==> src/rtl/gfx_pkg.sv <==
// Shared graphics definitions for the framebuffer arbiter.
//   FB_ADDR_W    : default framebuffer word-address width (512 x 32-bit words)
//   FB_BASE_ADDR : default Wishbone byte base address of the framebuffer window
//   fb_state_t   : Wishbone transaction FSM states
package gfx_pkg;

    localparam int          FB_ADDR_W    = 9;
    localparam logic [31:0] FB_BASE_ADDR = 32'h3000_0000;

    // IDLE: accepting a new Wishbone cycle
    // WAIT: memory access issued, read data arrives this cycle
    // ACK : acknowledge pulse presented to the master
    typedef enum logic [1:0] {
        IDLE = 2'd0,
        WAIT = 2'd1,
        ACK  = 2'd2
    } fb_state_t;

endpackage

==> src/rtl/fb_arbiter_if.sv <==
// Wishbone classic bus bundle used between a master and the framebuffer arbiter.
//   cyc, stb, we : cycle / strobe / write-enable controls (master -> slave)
//   adr, dat_w   : byte address and write data (master -> slave)
//   sel          : byte enables (master -> slave)
//   dat_r, ack   : read data and acknowledge (slave -> master)
interface fb_arbiter_if;

    logic        cyc;
    logic        stb;
    logic        we;
    logic [31:0] adr;
    logic [31:0] dat_w;
    logic [3:0]  sel;
    logic [31:0] dat_r;
    logic        ack;

    modport master (
        output cyc, stb, we, adr, dat_w, sel,
        input  dat_r, ack
    );

    modport slave (
        input  cyc, stb, we, adr, dat_w, sel,
        output dat_r, ack
    );

endinterface

==> src/rtl/fb_arbiter.sv <==
// Framebuffer arbiter: shares one single-port SRAM between a scanout reader
// and a Wishbone classic slave port.
//   clk, reset_n : clock and asynchronous active-low reset
//   wb           : Wishbone slave bundle (cyc/stb/we/adr/dat_w/sel in, dat_r/ack out)
//   scan_req, scan_addr          : scanout read request and word address
//   scan_gnt                     : scanout granted this cycle (combinational)
//   scan_valid, scan_data        : read data for the scan grant of the previous cycle
//   mem_en, mem_we, mem_wmask,
//   mem_addr, mem_wdata, mem_rdata : SRAM port, read data valid one cycle after mem_en
// Scanout wins by default; a waiting Wishbone cycle takes the memory once
// STARVE_MAX scan grants have gone by while it was pending.
module fb_arbiter
    import gfx_pkg::*;
#(
    parameter int          ADDR_W     = FB_ADDR_W,
    parameter logic [31:0] BASE_ADDR  = FB_BASE_ADDR,
    parameter int          STARVE_MAX = 4
) (
    input  logic              clk,
    input  logic              reset_n,
    fb_arbiter_if.slave       wb,
    input  logic              scan_req,
    input  logic [ADDR_W-1:0] scan_addr,
    output logic              scan_gnt,
    output logic              scan_valid,
    output logic [31:0]       scan_data,
    output logic              mem_en,
    output logic              mem_we,
    output logic [3:0]        mem_wmask,
    output logic [ADDR_W-1:0] mem_addr,
    output logic [31:0]       mem_wdata,
    input  logic [31:0]       mem_rdata
);

    localparam int              CNT_W   = $clog2(STARVE_MAX + 1);
    localparam logic [CNT_W-1:0] CNT_MAX = CNT_W'(STARVE_MAX);

    fb_state_t         state_reg, state_next;
    logic [CNT_W-1:0]  starve_cnt_reg, starve_cnt_next;
    logic              scan_valid_reg;
    logic              ack_reg;
    logic [31:0]       dat_r_reg;
    logic              rd_hit_reg;   // granted cycle was an in-range read
    logic              oor_reg;      // granted cycle was outside the window

    logic              wb_pending;
    logic              in_range;
    logic [ADDR_W-1:0] wb_word;
    logic              wb_grant;
    logic              scan_grant;
    logic              unused_adr_bits;

    assign wb_pending      = wb.cyc & wb.stb & (state_reg == IDLE);
    assign in_range        = (wb.adr[31:ADDR_W+2] == BASE_ADDR[31:ADDR_W+2]);
    assign wb_word         = wb.adr[ADDR_W+1:2];
    assign unused_adr_bits = ^wb.adr[1:0];

    // Arbitration, starvation counter, FSM next state and SRAM port.
    // Everything is gated by reset_n so the memory is untouched while in reset.
    always_comb begin
        wb_grant        = 1'b0;
        scan_grant      = 1'b0;
        state_next      = state_reg;
        starve_cnt_next = starve_cnt_reg;
        mem_en          = 1'b0;
        mem_we          = 1'b0;
        mem_wmask       = 4'b0000;
        mem_addr        = '0;
        mem_wdata       = 32'h0;

        if (reset_n) begin
            if (wb_pending && (!scan_req || (starve_cnt_reg == CNT_MAX))) begin
                wb_grant = 1'b1;
            end else if (scan_req) begin
                scan_grant = 1'b1;
            end
        end

        // Counts scan grants that overtook a waiting Wishbone cycle.
        if (!wb_pending || wb_grant) begin
            starve_cnt_next = '0;
        end else if (scan_grant && (starve_cnt_reg != CNT_MAX)) begin
            starve_cnt_next = starve_cnt_reg + 1'b1;
        end

        case (state_reg)
            IDLE:    if (wb_grant) state_next = WAIT;
            WAIT:    state_next = ACK;
            ACK:     state_next = IDLE;
            default: state_next = IDLE;
        endcase

        if (scan_grant) begin
            mem_en   = 1'b1;
            mem_addr = scan_addr;
        end else if (wb_grant && in_range) begin
            mem_en    = 1'b1;
            mem_we    = wb.we;
            mem_addr  = wb_word;
            mem_wmask = wb.we ? wb.sel : 4'b0000;
            mem_wdata = wb.dat_w;
        end
    end

    always_ff @(posedge clk or negedge reset_n) begin
        if (!reset_n) begin
            state_reg      <= IDLE;
            starve_cnt_reg <= '0;
            scan_valid_reg <= 1'b0;
            ack_reg        <= 1'b0;
            dat_r_reg      <= 32'h0;
            rd_hit_reg     <= 1'b0;
            oor_reg        <= 1'b0;
        end else begin
            state_reg      <= state_next;
            starve_cnt_reg <= starve_cnt_next;
            scan_valid_reg <= scan_grant;

            if (wb_grant) begin
                rd_hit_reg <= in_range & ~wb.we;
                oor_reg    <= ~in_range;
            end

            // SRAM read data for the Wishbone grant is on mem_rdata during WAIT.
            // Writes leave the read-data register untouched.
            if (state_reg == WAIT) begin
                if (rd_hit_reg) begin
                    dat_r_reg <= mem_rdata;
                end else if (oor_reg) begin
                    dat_r_reg <= 32'h0;
                end
            end

            // A master that dropped the cycle before ACK gets no pulse;
            // a write has already been committed by then.
            ack_reg <= (state_reg == WAIT) & wb.cyc & wb.stb;
        end
    end

    assign scan_gnt   = scan_grant;
    assign scan_valid = scan_valid_reg;
    assign scan_data  = scan_valid_reg ? mem_rdata : 32'h0;
    assign wb.ack     = ack_reg;
    assign wb.dat_r   = dat_r_reg;

endmodule

==> src/flat_wrapper.sv <==
// flat-port wrapper written by rule: the top's interface ports become plain ports
module fb_arbiter_flat import gfx_pkg::*;
#(
    parameter int          ADDR_W     = FB_ADDR_W,
    parameter logic [31:0] BASE_ADDR  = FB_BASE_ADDR,
    parameter int          STARVE_MAX = 4
)
  (clk, reset_n, scan_req, scan_addr, scan_gnt, scan_valid, scan_data, mem_en, mem_we, mem_wmask, mem_addr, mem_wdata, mem_rdata, wb_cyc, wb_stb, wb_we, wb_adr, wb_dat_w, wb_sel, wb_dat_r, wb_ack);
  fb_arbiter_if wb_i ();
  input  logic clk;
  input  logic reset_n;
  input  logic scan_req;
  input  logic [ADDR_W-1:0] scan_addr;
  output logic scan_gnt;
  output logic scan_valid;
  output logic [31:0] scan_data;
  output logic mem_en;
  output logic mem_we;
  output logic [3:0] mem_wmask;
  output logic [ADDR_W-1:0] mem_addr;
  output logic [31:0] mem_wdata;
  input  logic [31:0] mem_rdata;
  input wire logic [$bits(wb_i.cyc)-1:0] wb_cyc;
  input wire logic [$bits(wb_i.stb)-1:0] wb_stb;
  input wire logic [$bits(wb_i.we)-1:0] wb_we;
  input wire logic [$bits(wb_i.adr)-1:0] wb_adr;
  input wire logic [$bits(wb_i.dat_w)-1:0] wb_dat_w;
  input wire logic [$bits(wb_i.sel)-1:0] wb_sel;
  output wire logic [$bits(wb_i.dat_r)-1:0] wb_dat_r;
  output wire logic [$bits(wb_i.ack)-1:0] wb_ack;
  assign wb_i.cyc = wb_cyc;
  assign wb_i.stb = wb_stb;
  assign wb_i.we = wb_we;
  assign wb_i.adr = wb_adr;
  assign wb_i.dat_w = wb_dat_w;
  assign wb_i.sel = wb_sel;
  assign wb_dat_r = wb_i.dat_r;
  assign wb_ack = wb_i.ack;
  fb_arbiter #(.ADDR_W(ADDR_W), .BASE_ADDR(BASE_ADDR), .STARVE_MAX(STARVE_MAX)) u_core (.clk(clk), .reset_n(reset_n), .wb(wb_i), .scan_req(scan_req), .scan_addr(scan_addr), .scan_gnt(scan_gnt), .scan_valid(scan_valid), .scan_data(scan_data), .mem_en(mem_en), .mem_we(mem_we), .mem_wmask(mem_wmask), .mem_addr(mem_addr), .mem_wdata(mem_wdata), .mem_rdata(mem_rdata));
endmodule
==> config.mk <==
export PLATFORM = ihp-sg13g2
export DESIGN_NAME = fb_arbiter_flat
export DESIGN_NICKNAME = d
export VERILOG_FILES = /design/src/rtl/gfx_pkg.sv /design/src/rtl/fb_arbiter_if.sv /design/src/rtl/fb_arbiter.sv /design/src/flat_wrapper.sv
export SDC_FILE = /design/constraint.sdc
export NUM_CORES = 1
export LEC_CHECK = 0
export BUFFER_PORTS_ARGS = -buffer_cell sg13g2_buf_2
export CELL_PAD_IN_SITES_DETAIL_PLACEMENT = 1
export CELL_PAD_IN_SITES_GLOBAL_PLACEMENT = 1
export CORE_MARGIN = 22
export CORE_UTILIZATION = 31
export CTS_CLUSTER_DIAMETER = 120
export DETAILED_ROUTE_END_ITERATION = 8
export PLACE_DENSITY_LB_ADDON = 0.1
export SKIP_CTS_REPAIR_TIMING = 1
export SYNTH_ARGS = -nofsm -noshare
export SYNTH_HDL_FRONTEND = slang
export SYNTH_SLANG_ARGS = --single-unit
==> constraint.sdc <==
create_clock -name clk -period 2.7 [get_ports clk]
set_input_delay 0.135 -clock clk [delete_from_list [all_inputs] [get_ports clk]]
set_output_delay 0.135 -clock clk [all_outputs]
set_load 0.05 [all_outputs]
==> ihp-sg13g2_excerpts/config.mk <==
# Excerpt of ihp-sg13g2/config.mk
# The design's config.mk overrides what is set with ?=.
export DONT_USE_CELLS += \
sg13g2_lgcp_1 \
sg13g2_sighold \
sg13g2_slgcp_1 \
sg13g2_dfrbp_2
export MIN_ROUTING_LAYER    ?= Metal2
export MAX_ROUTING_LAYER    ?= Metal5
==> ihp-sg13g2_excerpts/tech.lef <==
# Excerpt of ihp-sg13g2/lef/sg13g2_tech.lef
LAYER Metal2
  TYPE ROUTING ;
  DIRECTION VERTICAL ;
  PITCH 0.48 ;
  WIDTH 0.20 ;
END Metal2
LAYER Metal3
  TYPE ROUTING ;
  DIRECTION HORIZONTAL ;
  PITCH 0.42 ;
  WIDTH 0.20 ;
END Metal3
LAYER Metal4
  TYPE ROUTING ;
  DIRECTION VERTICAL ;
  PITCH 0.48 ;
  WIDTH 0.20 ;
END Metal4
LAYER Metal5
  TYPE ROUTING ;
  DIRECTION HORIZONTAL ;
  PITCH 0.42 ;
  WIDTH 0.20 ;
END Metal5
# Excerpt of ihp-sg13g2/lef/sg13g2_stdcell.lef
SITE CoreSite
  CLASS CORE ;
  SIZE 0.48 BY 3.78 ;
END CoreSite
==> ihp-sg13g2_excerpts/setRC.tcl <==
# Excerpt of ihp-sg13g2/setRC.tcl
# kohm/um and pF/um, for estimates until the routed wires are extracted.
set_layer_rc -layer Metal2 -resistance 2.53519E-03 -capacitance 1.69121E-04
set_layer_rc -layer Metal3 -resistance 1.54329E-03 -capacitance 1.82832E-04
set_layer_rc -layer Metal4 -resistance 6.31424E-04 -capacitance 1.66454E-04
set_layer_rc -layer Metal5 -resistance 6.84051E-04 -capacitance 8.57431E-05
set_wire_rc -signal -resistance 2.07259E-03 -capacitance 1.73072E-04
set_wire_rc -clock -resistance 2.48603E-03 -capacitance 1.44812E-04
==> ihp-sg13g2_excerpts/cells.lib <==
/* An excerpt, not the whole library; the values are those that the flow read. Cells: for some kinds
   of gate, the type with the most total area after synthesis of run 1. Some cells of the worst
   setup path after synthesis of run 1 are included. Some of that path's arcs have their delay
   table, with only the index points near the path's slews and loads. Other cells, attributes and
   tables are omitted. */
/* ihp-sg13g2/lib/sg13g2_stdcell_typ_1p20V_25C.lib */
library (sg13g2_stdcell_typ_1p20V_25C) {
  delay_model : table_lookup;
  capacitive_load_unit (1,pf);
  leakage_power_unit : "1pW";
  time_unit : "1ns";
  voltage_unit : "1V";
  input_threshold_pct_fall : 50;
  input_threshold_pct_rise : 50;
  nom_temperature : 25;
  nom_voltage : 1.2;
  output_threshold_pct_fall : 50;
  output_threshold_pct_rise : 50;
  slew_lower_threshold_pct_fall : 20;
  slew_lower_threshold_pct_rise : 20;
  slew_upper_threshold_pct_fall : 80;
  slew_upper_threshold_pct_rise : 80;
  operating_conditions (sg13g2_stdcell_typ_1p20V_25C) {
    process : 1;
    temperature : 25;
    voltage : 1.2;
  }
  lu_table_template (TIMING_DELAY_7x7ds1) {
    variable_1 : input_net_transition;
    variable_2 : total_output_net_capacitance;
  }
  cell (sg13g2_a22oi_1) {
    area : 10.8486;
    cell_leakage_power : 138.865;
    pin (Y) {
      direction : "output";
      function : "!((A1*A2)+(B1*B2))";
    }
    pin (A1) {
      direction : "input";
      capacitance : 0.00310361;
    }
    pin (A2) {
      direction : "input";
      capacitance : 0.00309569;
    }
    pin (B1) {
      direction : "input";
      capacitance : 0.00303787;
    }
    pin (B2) {
      direction : "input";
      capacitance : 0.00301539;
    }
  }
  cell (sg13g2_buf_4) {
    area : 14.5152;
    pin (X) {
      direction : "output";
      function : "A";
      timing () {
        related_pin : "A";
        timing_sense : positive_unate;
        timing_type : combinational;
        cell_fall (TIMING_DELAY_7x7ds1) {
          index_1 ("0.0186, 0.0966, 0.174");
          index_2 ("0.001, 0.0936");
          values ( \
            "0.0624446, 0.126646", \
            "0.0998451, 0.165055", \
            "0.124525, 0.191821" \
          );
        }
      }
    }
    pin (A) {
      direction : "input";
      capacitance : 0.00370215;
    }
  }
  cell (sg13g2_dfrbpq_1) {
    area : 48.9888;
    cell_leakage_power : 510.516;
    pin (Q) {
      direction : "output";
      function : "IQ";
    }
    pin (CLK) {
      direction : "input";
      capacitance : 0.00276968;
    }
    pin (D) {
      direction : "input";
      capacitance : 0.00141962;
    }
    pin (RESET_B) {
      direction : "input";
      capacitance : 0.00508666;
    }
    ff (IQ,IQN) {
      clear : "RESET_B'";
      clocked_on : "CLK";
      next_state : "D";
    }
  }
  cell (sg13g2_inv_1) {
    area : 5.4432;
    cell_leakage_power : 63.0032;
    pin (Y) {
      direction : "output";
      function : "!(A)";
    }
    pin (A) {
      direction : "input";
      capacitance : 0.00286745;
    }
  }
  cell (sg13g2_nand4_1) {
    area : 10.8864;
    pin (Y) {
      direction : "output";
      function : "!(A*B*C*D)";
      timing () {
        related_pin : "D";
        timing_sense : negative_unate;
        timing_type : combinational;
        cell_fall (TIMING_DELAY_7x7ds1) {
          index_1 ("0.0186, 0.0966, 0.174");
          index_2 ("0.001, 0.0234");
          values ( \
            "0.0829563, 0.26089", \
            "0.108794, 0.289985", \
            "0.1265, 0.313436" \
          );
        }
      }
    }
    pin (A) {
      direction : "input";
      capacitance : 0.00287103;
    }
    pin (B) {
      direction : "input";
      capacitance : 0.00301034;
    }
    pin (C) {
      direction : "input";
      capacitance : 0.00302907;
    }
    pin (D) {
      direction : "input";
      capacitance : 0.00299934;
    }
  }
  cell (sg13g2_nor3_1) {
    area : 9.072;
    pin (Y) {
      direction : "output";
      function : "!(A+B+C)";
      timing () {
        related_pin : "A";
        timing_sense : negative_unate;
        timing_type : combinational;
        cell_rise (TIMING_DELAY_7x7ds1) {
          index_1 ("0.0186, 0.0966, 0.174");
          index_2 ("0.039, 0.0648");
          values ( \
            "0.412142, 0.637529", \
            "0.439952, 0.666129", \
            "0.461865, 0.68812" \
          );
        }
      }
    }
    pin (A) {
      direction : "input";
      capacitance : 0.00301098;
    }
    pin (B) {
      direction : "input";
      capacitance : 0.00302226;
    }
    pin (C) {
      direction : "input";
      capacitance : 0.00289876;
    }
  }
  cell (sg13g2_nor4_2) {
    area : 21.7728;
    pin (Y) {
      direction : "output";
      function : "!(A+B+C+D)";
      timing () {
        related_pin : "D";
        timing_sense : negative_unate;
        timing_type : combinational;
        cell_rise (TIMING_DELAY_7x7ds1) {
          index_1 ("0.0186, 0.0966");
          index_2 ("0.001, 0.0468, 0.078");
          values ( \
            "0.0622659, 0.339914, 0.524625", \
            "0.0865372, 0.365531, 0.550956" \
          );
        }
      }
    }
    pin (A) {
      direction : "input";
      capacitance : 0.00575888;
    }
    pin (B) {
      direction : "input";
      capacitance : 0.00571716;
    }
    pin (C) {
      direction : "input";
      capacitance : 0.00567206;
    }
    pin (D) {
      direction : "input";
      capacitance : 0.00553397;
    }
  }
  cell (sg13g2_or4_1) {
    area : 14.5152;
    pin (X) {
      direction : "output";
      function : "(A+B+C+D)";
      timing () {
        related_pin : "A";
        timing_sense : positive_unate;
        timing_type : combinational;
        cell_fall (TIMING_DELAY_7x7ds1) {
          index_1 ("0.0186, 0.0966");
          index_2 ("0.001, 0.0234");
          values ( \
            "0.186325, 0.273292", \
            "0.21251, 0.299456" \
          );
        }
      }
    }
    pin (A) {
      direction : "input";
      capacitance : 0.00258785;
    }
    pin (B) {
      direction : "input";
      capacitance : 0.00249715;
    }
    pin (C) {
      direction : "input";
      capacitance : 0.00246439;
    }
    pin (D) {
      direction : "input";
      capacitance : 0.00238229;
    }
  }
}
# Yosys cells after proc, flatten, opt, wreduce, memory -nomap -nowiden
# Cells that the tools add are included.
# op_classes
n_bitwise,7
add_sub_neg,1
mux,23
reduce_logical,11
n_eq_ne,5
# ops
op,n
two-way mux 32 bit,5
equality test 21 x 19 -> 1 bit (second input constant),1
two-way mux 9 bit,2
two-way mux 4 bit,3
two-way mux 1 bit,9
two-way mux 3 bit,2
bitwise AND 1 bit,5
case mux 2 bit (2 select lines),1
nonzero test 2 bit,2
adder 3 x 1 -> 3 bit (second input constant),1
equality test 3 bit (second input constant),1
logical AND 1 bit,3
!= test 3 bit (second input constant),1
equality test 2 x 1 -> 1 bit (second input constant),1
logical NOT 1 bit,2
logical NOT 2 bit,1
logical OR 1 bit,2
two-way mux 2 bit,1
!= test 2 x 1 -> 1 bit (second input constant),1
NOT 1 bit,2
AND reduction 2 bit,1
# totals
reg_bits,41
out_inout_bits,114
word_cells,54
in_bits,115

# Longest topological paths before layout
# Gate-level depths: netlist of run 1.
# depth
word_depth,8
ltp_mapped,7
ltp_nobuf,4

# Worst setup path before layout of run 1
# Ideal clock, no wire load.
# synth_timing
path_type,input -> output
startpoint,input port wb_adr[15]
endpoint,output port mem_wmask[0]
t_arrival_ns,1.259
stages,6
setup_slack_ns,1.306
path_cell_list,or4_1 -> nor4_2 -> nand4_1 -> buf_4 -> buf_4 -> nor3_1
# synth_between
elab_chain_cells,4
# synth_rtl
item,line_no,text
start: declaration,flat_wrapper.sv:26,input wire logic [$bits(wb_i.adr)-1:0] wb_adr;
equality test 21 x 19 -> 1 bit,fb_arbiter.sv:54,assign in_range = (wb.adr[31:ADDR_W+2] == BASE_ADDR[31:ADDR_W+2]);
logical AND 1 bit,fb_arbiter.sv:96,end else if (wb_grant && in_range) begin
two-way mux 4 bit,fb_arbiter.sv:96,
two-way mux 4 bit,fb_arbiter.sv:93,if (scan_grant) begin
end: declaration,flat_wrapper.sv:19,output logic [3:0] mem_wmask;
# Every way passes these cells.

# Worst setup path in the final report of run 1
# layout_timing
startpoint,register u_core.starve_cnt_reg[1]
endpoint,output port mem_wmask[3]
# layout_between
elab_chain_cells,8
word_cells_on_any_way,10
cone_classes,eq/ne (1); mux (6); reduce/logical (3)
# layout_rtl
item,line_no,text
start: declaration,fb_arbiter.sv:39,"logic [CNT_W-1:0] starve_cnt_reg, starve_cnt_next;"
start signal: assignment,fb_arbiter.sv:116,starve_cnt_reg <= starve_cnt_next;
equality test 3 bit *,fb_arbiter.sv:72,if (wb_pending && (!scan_req || (starve_cnt_reg == CNT_MAX))) begin
logical OR 1 bit *,fb_arbiter.sv:72,
logical AND 1 bit *,fb_arbiter.sv:72,
two-way mux 1 bit,fb_arbiter.sv:72,
two-way mux 1 bit,fb_arbiter.sv:71,if (reset_n) begin
logical AND 1 bit,fb_arbiter.sv:96,
two-way mux 4 bit,fb_arbiter.sv:96,
two-way mux 4 bit *,fb_arbiter.sv:93,
# Every way passes the cells marked *; elsewhere a longest branch is shown, timed or not.

# Cells and area after synthesis of run 1, for the excerpt's cell types
# synth_cell_usage
lib_cell,n,area_um2
dfrbpq_1,41,2008.5
inv_1,70,381.0
a22oi_1,33,358.0
nor3_1,27,244.9
buf_4,4,58.1
or4_1,2,29.0
nand4_1,2,21.8
nor4_2,1,21.8
other types (17),130,1275.5
total,310,4398.7

# Worst setup path after synthesis of run 1, arc by arc
# Ideal clock, no wire load.
# synth_launch
path_type,input -> output
port_arrival_ns,0.1350
# synth_arcs
lib_cell,arc,edge_in_out,input_transition_ns,fanout,output_load_pF,cell_delay_ns,out_arrival_ns
or4_1,A->X,fall->fall,0.0000,1,0.0054,0.1970,0.3320
nor4_2,D->Y,fall->rise,0.0496,1,0.0031,0.0848,0.4168
nand4_1,D->Y,rise->fall,0.0914,1,0.0036,0.1276,0.5444
buf_4,A->X,fall->fall,0.0907,4,0.0191,0.1097,0.6541
buf_4,A->X,fall->fall,0.0318,10,0.0311,0.0897,0.7438
nor3_1,A->Y,fall->rise,0.0387,1,0.0500,0.5155,1.2593
# synth_capture
t_arrival_ns,1.2593
t_required_ns,2.5650
setup_slack_ns,1.3057

==> impl_metrics.csv, run 1 <==
group,metric,value,unit
status,run_status,"complete, no violations",
clocking,cts_root_buf,"buf_4",
critical_path,crit_required,2570,ps
sta,final-setup-viol-count,0,
clocking,clock_path_buffers,2,
sta,fin_crit,2000,ps
critical_path,worstPathArrival,1870,ps
sta,period_share,0.742,
finish,drive_above_1_share,0.439,
pwr,finalPower,1.68,mW
global_route,antenna_found_initial,0,
synth,syn_nets,425,
synth,synth_top_area_cell,"dfrbpq_1",
drt,viasPerCell,5.21,
finish,nFillCells,1085,
drt,ant_nets,0,
drt,vias,2921,
critical_path,critPathMaxFanout,8,
clocking,clkTransAtPathRegs,40,ps
finish,final_cell_area,6600,um2
synth,yosysSeqAreaShare,0.457,
drt,routed_wl,16.7,mm
floorplanning,num_io_pins,229,
global_route,grt_pass1_vias,3051,
clocking,h-tree-depth,3,
clocking,cts_buffers,9,
floorplanning,die-area,26600,um2
pwr,max-vdd-ir-drop,4.49,mV
floorplanning,start_util,0.315,
place,placed_area,6430,um2
global_route,grt_pass1_wl,23.7,mm
finish,regArea,2010,um2
sta,rsz0062_at_grt,"no",
global_route,grt_max_degree,9,
drt,drc,0,
synth,synthCells,310,
sta,fin_skew,3.36,ps
drt,drt_first_pass_iters,4,
sta,hold_viol,0,
synth,synth_top_area_frac,0.457,
global_route,grt_usage,0.0826,
sta,tns,0,ps
synth,synth_warnings,1,
place,io_buffers,226,
sta,fmax,499,MHz
finish,diodes,0,
sta,tightestPinTransition,412,ps
hold_path,hp-class,"in -> reg",
run,maxCapViolCount,0,
clocking,cts_sinks,41,
pwr,power.density,254,nW/um2
sta,slew_violations,0,
synth,synth_cell_types,25,
finish,area_growth,50.0,%
synth,synth.avg_cell_area,14.2,um2
floorplanning,rows,31,
finish,largest_register_ffs,32,
critical_path,endpoint_kind,"primary output",
place,place.gp.congestion,0.566,
finish,layout.nets,671,
floorplanning,die_h,163,um
drt,first_iter_violations,108,
pwr,p_leak,436,nW
clocking,clock_latency,220,ps
clocking,cts_tree,"built",
floorplanning,taps,0,
place,hpwlAfterDp,14.6,mm
sta,relSlewSlack,0.836,
floorplanning,die_x,163,um
drt,post_drt_wl_per_cell,29.8,um
critical_path,cp-start-kind,"flip-flop",
finish,multiInputGateArea,1740,um2
global_route,grt_overflow,0,
critical_path,path_class,"reg -> out",
sta,fanout_violations,0,
synth,ys_ff_latch,41,
synth,synth.top_cells.by_area,"dfrbpq_1 (46%), inv_1 (8.7%), a22oi_1 (8.1%), and2_1 (7.4%), nor3_1 (5.6%)",
floorplanning,coreArea,13900,um2
synth,syn-cell-area,4400,um2
## cell type report
cell class | count | share of cell area
inverters | 70 | 0.0577
multi-input cells | 173 | 0.263
repair buffers | 261 | 0.349
clock inverters | 7 | 0.00577
flip-flops and latches | 41 | 0.304
clock buffers | 9 | 0.0198
## cell families (layout without fill, tap and decap cells)
family | after synthesis | after routing | share of synthesized area
AO/OA/AOI/OAI | 51 | 51 | 0.120
flip-flops | 41 | 41 | 0.457
buffers and inverters | 96 | 347 | 0.148
AND/OR/NAND/NOR | 121 | 121 | 0.271
multiplexers | 1 | 1 | 0.00412
## worst paths after layout
kind	to	cells after the start	slack (ps)	start
min in group asynchronous	u_core.wb.dat_r[11]	1	140	reset_n
worst min-delay path	u_core.wb.dat_r[22]	3	90	mem_rdata[22]
max in group asynchronous	u_core.wb.dat_r[21]	4	1830	reset_n
worst min register to register	u_core.state_reg[1]	1	290	u_core.state_reg[1]
worst max register to register	u_core.wb.dat_r[24]	7	1300	u_core.state_reg[0]
worst max-delay path	mem_wmask[3]	7	700	u_core.starve_cnt_reg[1]
## cells in the mapped netlist (all sizes together)
master	number
nand3b	1
nand2	7
a21o	2
nand3	22
nand4	2
nand2b	4
a22oi	33
or4	2
nor2b	3
buf	26
dfrbpq	41
a21oi	2
inv	70
and2	36
o21ai	14
and3	1
nor2	3
nor4	3
mux2	1
nor3	37
## per-stage QoR
step | std cells | hold slack (ps) | setup slack (ps) | util
final | 561 | 94.8 | 698 | 0.473
after global routing | 561 | 74.1 | 440 | 0.473
after CTS | 561 | 82.5 | 626 | 0.473
after detailed placement | 545 | 280 | 895 | 0.461
after global placement | 545 | 274 | 945 | 0.461
after floorplan | 310 | 232 | 1310 | -
## power by group
part / switching (mW) / total (mW) / internal, mW
registers: 0.0287 / 0.969 / 0.940
clock network: 0.139 / 0.269 / 0.130
logic: 0.297 / 0.441 / 0.143
total: 0.465 / 1.68 / 1.21
## routing by layer
metal	up-vias	track usage	routed length [um]
Metal1	1540	-	-
Metal2	1350	0.242	10500
Metal3	31	0.106	6000
Metal4	0	0	250
Metal5	-	0	0
## cell usage in the layout (no fill, tap or decap)
cell      synthesis  routed
nor3_1           27      27
nor4_1            2       2
nor2_1            3       3
nor3_2           10      10
o21ai_1          14      14
dfrbpq_1         41      41
nor4_2            1       1
nand4_1           2       2
nand3b_1          1       1
and2_1           36      36
buf_1            20      35
nand2_1           7       7
nand2b_1          4       4
or4_1             2       2
a21o_1            2       2
mux2_1            1       1
inv_1            70      77
a21oi_1           2       2
a22oi_1          33      33
and3_1            1       1
buf_2             0     226
buf_4             4       9
nand3_1          22      22
nor2b_1           3       3
## worst max-delay path, stage by stage (launching register included)
cell	delay (ps)
dfrbpq_1	220
nand2b_1	140
o21ai_1	290
nand2_1	320
buf_1	200
buf_1	160
nor3_1	130
buf_2	180
No activity file was read; power rests on OpenSTA's default activity.
==> run 2: changes to the inputs <==
--- a/config.mk
+++ b/config.mk
@@ -5,11 +5,12 @@
 export SDC_FILE = /design/constraint.sdc
 export NUM_CORES = 1
 export LEC_CHECK = 0
+export ABC_AREA = 1
 export BUFFER_PORTS_ARGS = -buffer_cell sg13g2_buf_2
 export CELL_PAD_IN_SITES_DETAIL_PLACEMENT = 1
 export CELL_PAD_IN_SITES_GLOBAL_PLACEMENT = 1
 export CORE_MARGIN = 22
-export CORE_UTILIZATION = 31
+export CORE_UTILIZATION = 25
 export CTS_CLUSTER_DIAMETER = 120
 export DETAILED_ROUTE_END_ITERATION = 8
 export PLACE_DENSITY_LB_ADDON = 0.1
==> constraint.sdc (replaced) <==
create_clock -name clk -period 1.6 [get_ports clk]
set_input_delay 0.08 -clock clk [delete_from_list [all_inputs] [get_ports clk]]
set_output_delay 0.08 -clock clk [all_outputs]
set_load 0.05 [all_outputs]
==> impl_metrics.csv, run 2 <==
group,metric,value,unit
drt,vias,2742,
pwr,pwr-share-comb,0.297,
floorplanning,coreArea,16800,um2
critical_path,critPathMaxFanout,8,
global_route,antenna_found_initial,0,
finish,multiInputGateArea,1730,um2
sta,hold_viol,0,
finish,final_cell_mix,"buf_2 (227), nand2_1 (100), inv_1 (80), dfrbpq_1 (41), nor2b_1 (38)",
pwr,clkPwrFrac,0.148,
finish,regArea,2010,um2
critical_path,crit_buf_inv,3,
critical_path,worstPathArrival,1360,ps
synth,synth.avg_cell_area,12.5,um2
drt,drt_first_pass_iters,4,
hold_path,hp-class,"in -> reg",
critical_path,cp_slowest_cell,"dfrbpq_1",
sta,fmax,696,MHz
drt,viasPerCell,4.54,
pwr,internal-power,2.18,mW
drt,first_iter_violations,87,
sta,relSlewSlack,0.829,
place,hpwlAfterDp,14.4,mm
finish,drive_above_1_share,0.406,
finish,final_cell_area,6660,um2
sta,period_share,0.898,
drt,post_drt_wl_per_cell,26.9,um
synth,synth_warnings,1,
clocking,clkTransAtPathRegs,50,ps
place,io_buffers,226,
critical_path,endpoint_kind,"primary output",
global_route,grt_max_degree,9,
clocking,h-tree-depth,3,
critical_path,max_stage_delay,200,ps
synth,synth.top_cells.by_area,"dfrbpq_1 (47%), nand2_1 (17%), inv_1 (9.3%), nor2b_1 (8.0%), o21ai_1 (7.4%)",
sta,tightestPinTransition,429,ps
sta,slew_violations,0,
place,place.gp.congestion,0.646,
critical_path,crit_required,1520,ps
finish,layout.cells.most_common,"buf_2",
finish,largest_register_ffs,32,
clocking,clock_latency,230,ps
place,placed_area,6420,um2
drt,drc,0,
pwr,p_seq_frac,0.555,
finish,layout.nets,714,
synth,syn_nets,457,
synth,synth_cell_types,19,
sta,worst_hold_slack,30.5,ps
critical_path,path_cells,"nor2_1 > nand2_1 > nand2_1 > nand2_2 > nor2_2 > nand2_2 > buf_2 > buf_2 > nor2b_1 > buf_2",
global_route,grt_overflow,0,
sta,fin_crit,1440,ps
global_route,grt_pass1_vias,3106,
pwr,p_leak,610,nW
synth,ys.flop_type,"dfrbpq_1",
synth,yosys-top-cells-count,"nand2_1 (100), inv_1 (73), dfrbpq_1 (41)",
floorplanning,die_x,175,um
clocking,cts_buffers,9,
sta,fin_skew,2.68,ps
finish,area_growth,55.4,%
synth,syn-cell-area,4280,um2
finish,fin_util,0.397,
floorplanning,taps,0,
synth,yosysSeqAreaShare,0.469,
pwr,swShare,0.302,
synth,synth_top_area_cell,"dfrbpq_1",
critical_path,path_delay_family,"simple AND/OR/NAND/NOR gates",
synth,ys_ff_latch,41,
floorplanning,die-area,30600,um2
synth,synthCells,342,
clocking,clock_path_buffers,2,
finish,diodes,0,
drt,ant_nets,0,
clocking,cts_root_buf,"buf_4",
critical_path,cp-start-kind,"flip-flop",
clocking,cts_sinks,41,
drt,routed_wl,16.2,mm
floorplanning,die_h,175,um
pwr,max-vdd-ir-drop,25.2,mV
pwr,power.density,469,nW/um2
critical_path,path_class,"reg -> out",
status,run_status,"complete, no violations",
floorplanning,start_util,0.255,
critical_path,critPathMostFrequentCell,"buf_2",
synth,synth.most_common_cell,"nand2_1",
pwr,p_sw,942,uW
sta,final-setup-viol-count,0,
floorplanning,rows,34,
floorplanning,num_io_pins,229,
run,maxCapViolCount,0,
clocking,cts_tree,"built",
global_route,grt_usage,0.0711,
sta,fanout_violations,0,
finish,nFillCells,1312,
synth,synth_top_area_frac,0.469,
global_route,grt_pass1_wl,23.5,mm
[run 2: worst paths after layout]
path | startpoint | end | slack, ps | depth (start not counted)
worst max-delay path | u_core.starve_cnt_reg[0] | mem_wdata[26] | 160 | 10
max in group asynchronous | reset_n | u_core.wb.dat_r[25] | 750 | 4
worst max register to register | u_core.state_reg[0] | u_core.wb.dat_r[21] | 480 | 6
min in group asynchronous | reset_n | u_core.starve_cnt_reg[2] | 90 | 1
worst min register to register | u_core.wb.dat_r[11] | u_core.wb.dat_r[11] | 290 | 2
worst min-delay path | mem_rdata[12] | u_core.wb.dat_r[12] | 30 | 3
[run 2: area by class of cell]
class	instances	area share
timing repair buffer	263	0.353
sequential	41	0.302
multi-input combinational	211	0.260
inverter	73	0.0597
clock buffer	9	0.0196
clock inverter	7	0.00572
[run 2: metal layers]
layer / global-route usage / up-vias / share of wire / wire, um
Metal5: 0 / - / 0 / 0
Metal4: 0 / 0 / 0.00031 / 5
Metal3: 0.134 / 4 / 0.53 / 8570
Metal2: 0.152 / 1184 / 0.47 / 7640
Metal1: - / 1554 / - / -
[run 2: cells by family after synthesis]
logic type / share of synthesized area
DFF: 0.469
xor gates and xnor gates: 0.00678
AOI/OAI and AO/OA: 0.0762
and+or+nand+nor: 0.321
buffers and inverters: 0.127
[run 2: power groups by stage]
stage                     clock network [mW]  logic [mW]  registers [mW]
after floorplan                            0       0.227            2.08
after global placement                     0       0.934            1.75
after detailed placement                   0       0.941            1.75
after CTS                              0.486       0.945            1.74
after global routing                   0.532       0.994            1.75
final                                  0.462       0.926            1.73
[run 2: worst min-delay path, delay by kind of cell]
family / cells / cell delay [ps]
AOI/OAI and AO/OA: 1 / 50
buffers and inverters: 2 / 90
[run 2: stage by stage]
| stage | total power, mW | setup TNS (ps) | instances | setup WS, ps |
|---|---|---|---|---|
| after CTS | 3.17 | -16.7 | 597 | -9.93 |
| after global routing | 3.28 | -17.8 | 604 | -15.9 |
| final | 3.12 | 0 | 604 | 163 |
| after floorplan | 2.31 | 0 | 342 | 418 |
| after global placement | 2.68 | 0 | 581 | 263 |
| after detailed placement | 2.70 | 0 | 581 | 239 |
==> run 3: changes to the inputs <==
--- a/config.mk
+++ b/config.mk
@@ -5,13 +5,14 @@
 export SDC_FILE = /design/constraint.sdc
 export NUM_CORES = 1
 export LEC_CHECK = 0
-export ABC_AREA = 1
+export ABC_AREA = 0
 export BUFFER_PORTS_ARGS = -buffer_cell sg13g2_buf_2
 export CELL_PAD_IN_SITES_DETAIL_PLACEMENT = 1
 export CELL_PAD_IN_SITES_GLOBAL_PLACEMENT = 1
 export CORE_MARGIN = 22
-export CORE_UTILIZATION = 25
+export CORE_UTILIZATION = 26
 export CTS_CLUSTER_DIAMETER = 120
+export CTS_CLUSTER_SIZE = 5
 export DETAILED_ROUTE_END_ITERATION = 8
 export PLACE_DENSITY_LB_ADDON = 0.1
 export SKIP_CTS_REPAIR_TIMING = 1
==> impl_metrics.csv, run 3 (synthesis results as in run 1) <==
group,metric,value,unit
sta,relSlewSlack,0.857,
status,run_status,"complete, no violations",
sta,tightestPinTransition,358,ps
floorplanning,start_util,0.264,
finish,layout.nets,686,
drt,ant_nets,0,
floorplanning,taps,0,
critical_path,path_class,"reg -> out",
finish,diodes,0,
finish,final_cell_mix,"buf_2 (224), inv_1 (77), buf_1 (41), dfrbpq_1 (41), and2_1 (36)",
drt,first_iter_violations,116,
clocking,clkTransAtPathRegs,50,ps
critical_path,critPathMaxFanout,6,
sta,hold_viol,0,
critical_path,endpoint_kind,"primary output",
place,dp_cells,555,
floorplanning,die_h,174,um
pwr,p_leak,598,nW
pwr,power.density,419,nW/um2
finish,fin_util,0.408,
drt,dr_wl_metal4,242,um
clocking,cts_tree,"built",
place,dp_slack,149,ps
sta,tns,0,ps
sta,fin_crit,1480,ps
drt,routed_wl,17.1,mm
drt,drt_first_pass_iters,4,
clocking,cts_sinks,41,
sta,rsz0062_at_grt,"yes",
run,maxCapViolCount,0,
floorplanning,coreArea,16700,um2
floorplanning,rows,34,
hold_path,hp-class,"in -> reg",
pwr,max-vdd-ir-drop,6.14,mV
place,io_buffers,226,
drt,metal2_length,10.5,mm
critical_path,cp-start-kind,"flip-flop",
drt,vias,2911,
sta,period_share,0.928,
place,place.gp.congestion,0.587,
finish,layout.cells.most_common,"buf_2",
critical_path,r2r.worst_path.cells,6,
drt,post_drt_wl_per_cell,29.7,um
clocking,clock_latency,230,ps
sta,fin_skew,5.53,ps
finish,area_growth,54.4,%
finish,fin_cells,576,
clocking,cts_root_buf,"buf_4",
sta,fmax,674,MHz
place,hpwlAfterDp,15.0,mm
finish,largest_register_ffs,32,
sta,setup_ws,116,ps
finish,drive_above_1_share,0.448,
clocking,h-tree-depth,3,
floorplanning,die_x,174,um
floorplanning,num_io_pins,229,
drt,drc,0,
global_route,grt_usage,0.0732,
critical_path,crit_required,1520,ps
sta,fanout_violations,0,
global_route,grt_max_degree,9,
drt,viasPerCell,5.05,
clocking,cts_buffers,9,
sta,final-setup-viol-count,0,
sta,slew_violations,0,
global_route,grt_pass1_vias,3073,
drt,dr_wl_metal3,6.41,mm
floorplanning,die-area,30300,um2
global_route,grt_overflow,0,
global_route,grt_pass1_wl,24.1,mm
drt,top_layer,"Metal4",
hold_path,min_path_cells,3,
global_route,antenna_found_initial,0,
critical_path,worstPathArrival,1400,ps
clocking,clock_path_buffers,2,
## run 3: routing by layer
layer   GRT usage  vias to the layer above
Metal2      0.208                     1324
Metal3     0.0981                       21
Metal1          -                     1566
Metal4          0                        0
Metal5          0                        -
## run 3: final timing paths
path	startpoint	to	slack, ps
max in group asynchronous	reset_n	u_core.wb.dat_r[12]	640
min in group asynchronous	reset_n	u_core.wb.dat_r[13]	70
hold / removal	mem_rdata[21]	u_core.wb.dat_r[21]	40
setup reg to reg	u_core.starve_cnt_reg[1]	u_core.oor_reg	500
setup / recovery	u_core.starve_cnt_reg[1]	mem_addr[8]	120
hold reg to reg	u_core.state_reg[1]	u_core.state_reg[1]	290
## run 3: where the power goes
group / internal [mW] / switching (mW)
logic: 0.247 / 0.501
clock network: 0.220 / 0.242
registers: 1.59 / 0.0484
total: 2.05 / 0.791
## run 3: critical path, stage by stage, from the launching register on
cell and delay (ps):
dfrbpq_1 220, nand2b_2 140, o21ai_1 160, buf_2 130
buf_1 140, nand3_1 110, o21ai_1 100, buf_2 180
## run 3: per-stage QoR
stage	hold WS, ps	cell area (um2)	total power, mW
2_1_floorplan	177	4400	2.08
4_1_cts	25.0	6700	2.87
3_5_place_dp	272	6530	2.41
3_3_place_gp	269	6530	2.39
5_1_grt	17.9	6790	2.96
6_report	37.9	6790	2.84
## run 3: area by class of cell
class | count | area (um2)
clock buffers | 9 | 131
clock inverters | 7 | 38.1
fillers | 1275 | 9860
inverters | 70 | 381
multi-input cells | 173 | 1750
flip-flops and latches | 41 | 2010
repair buffers | 276 | 2490
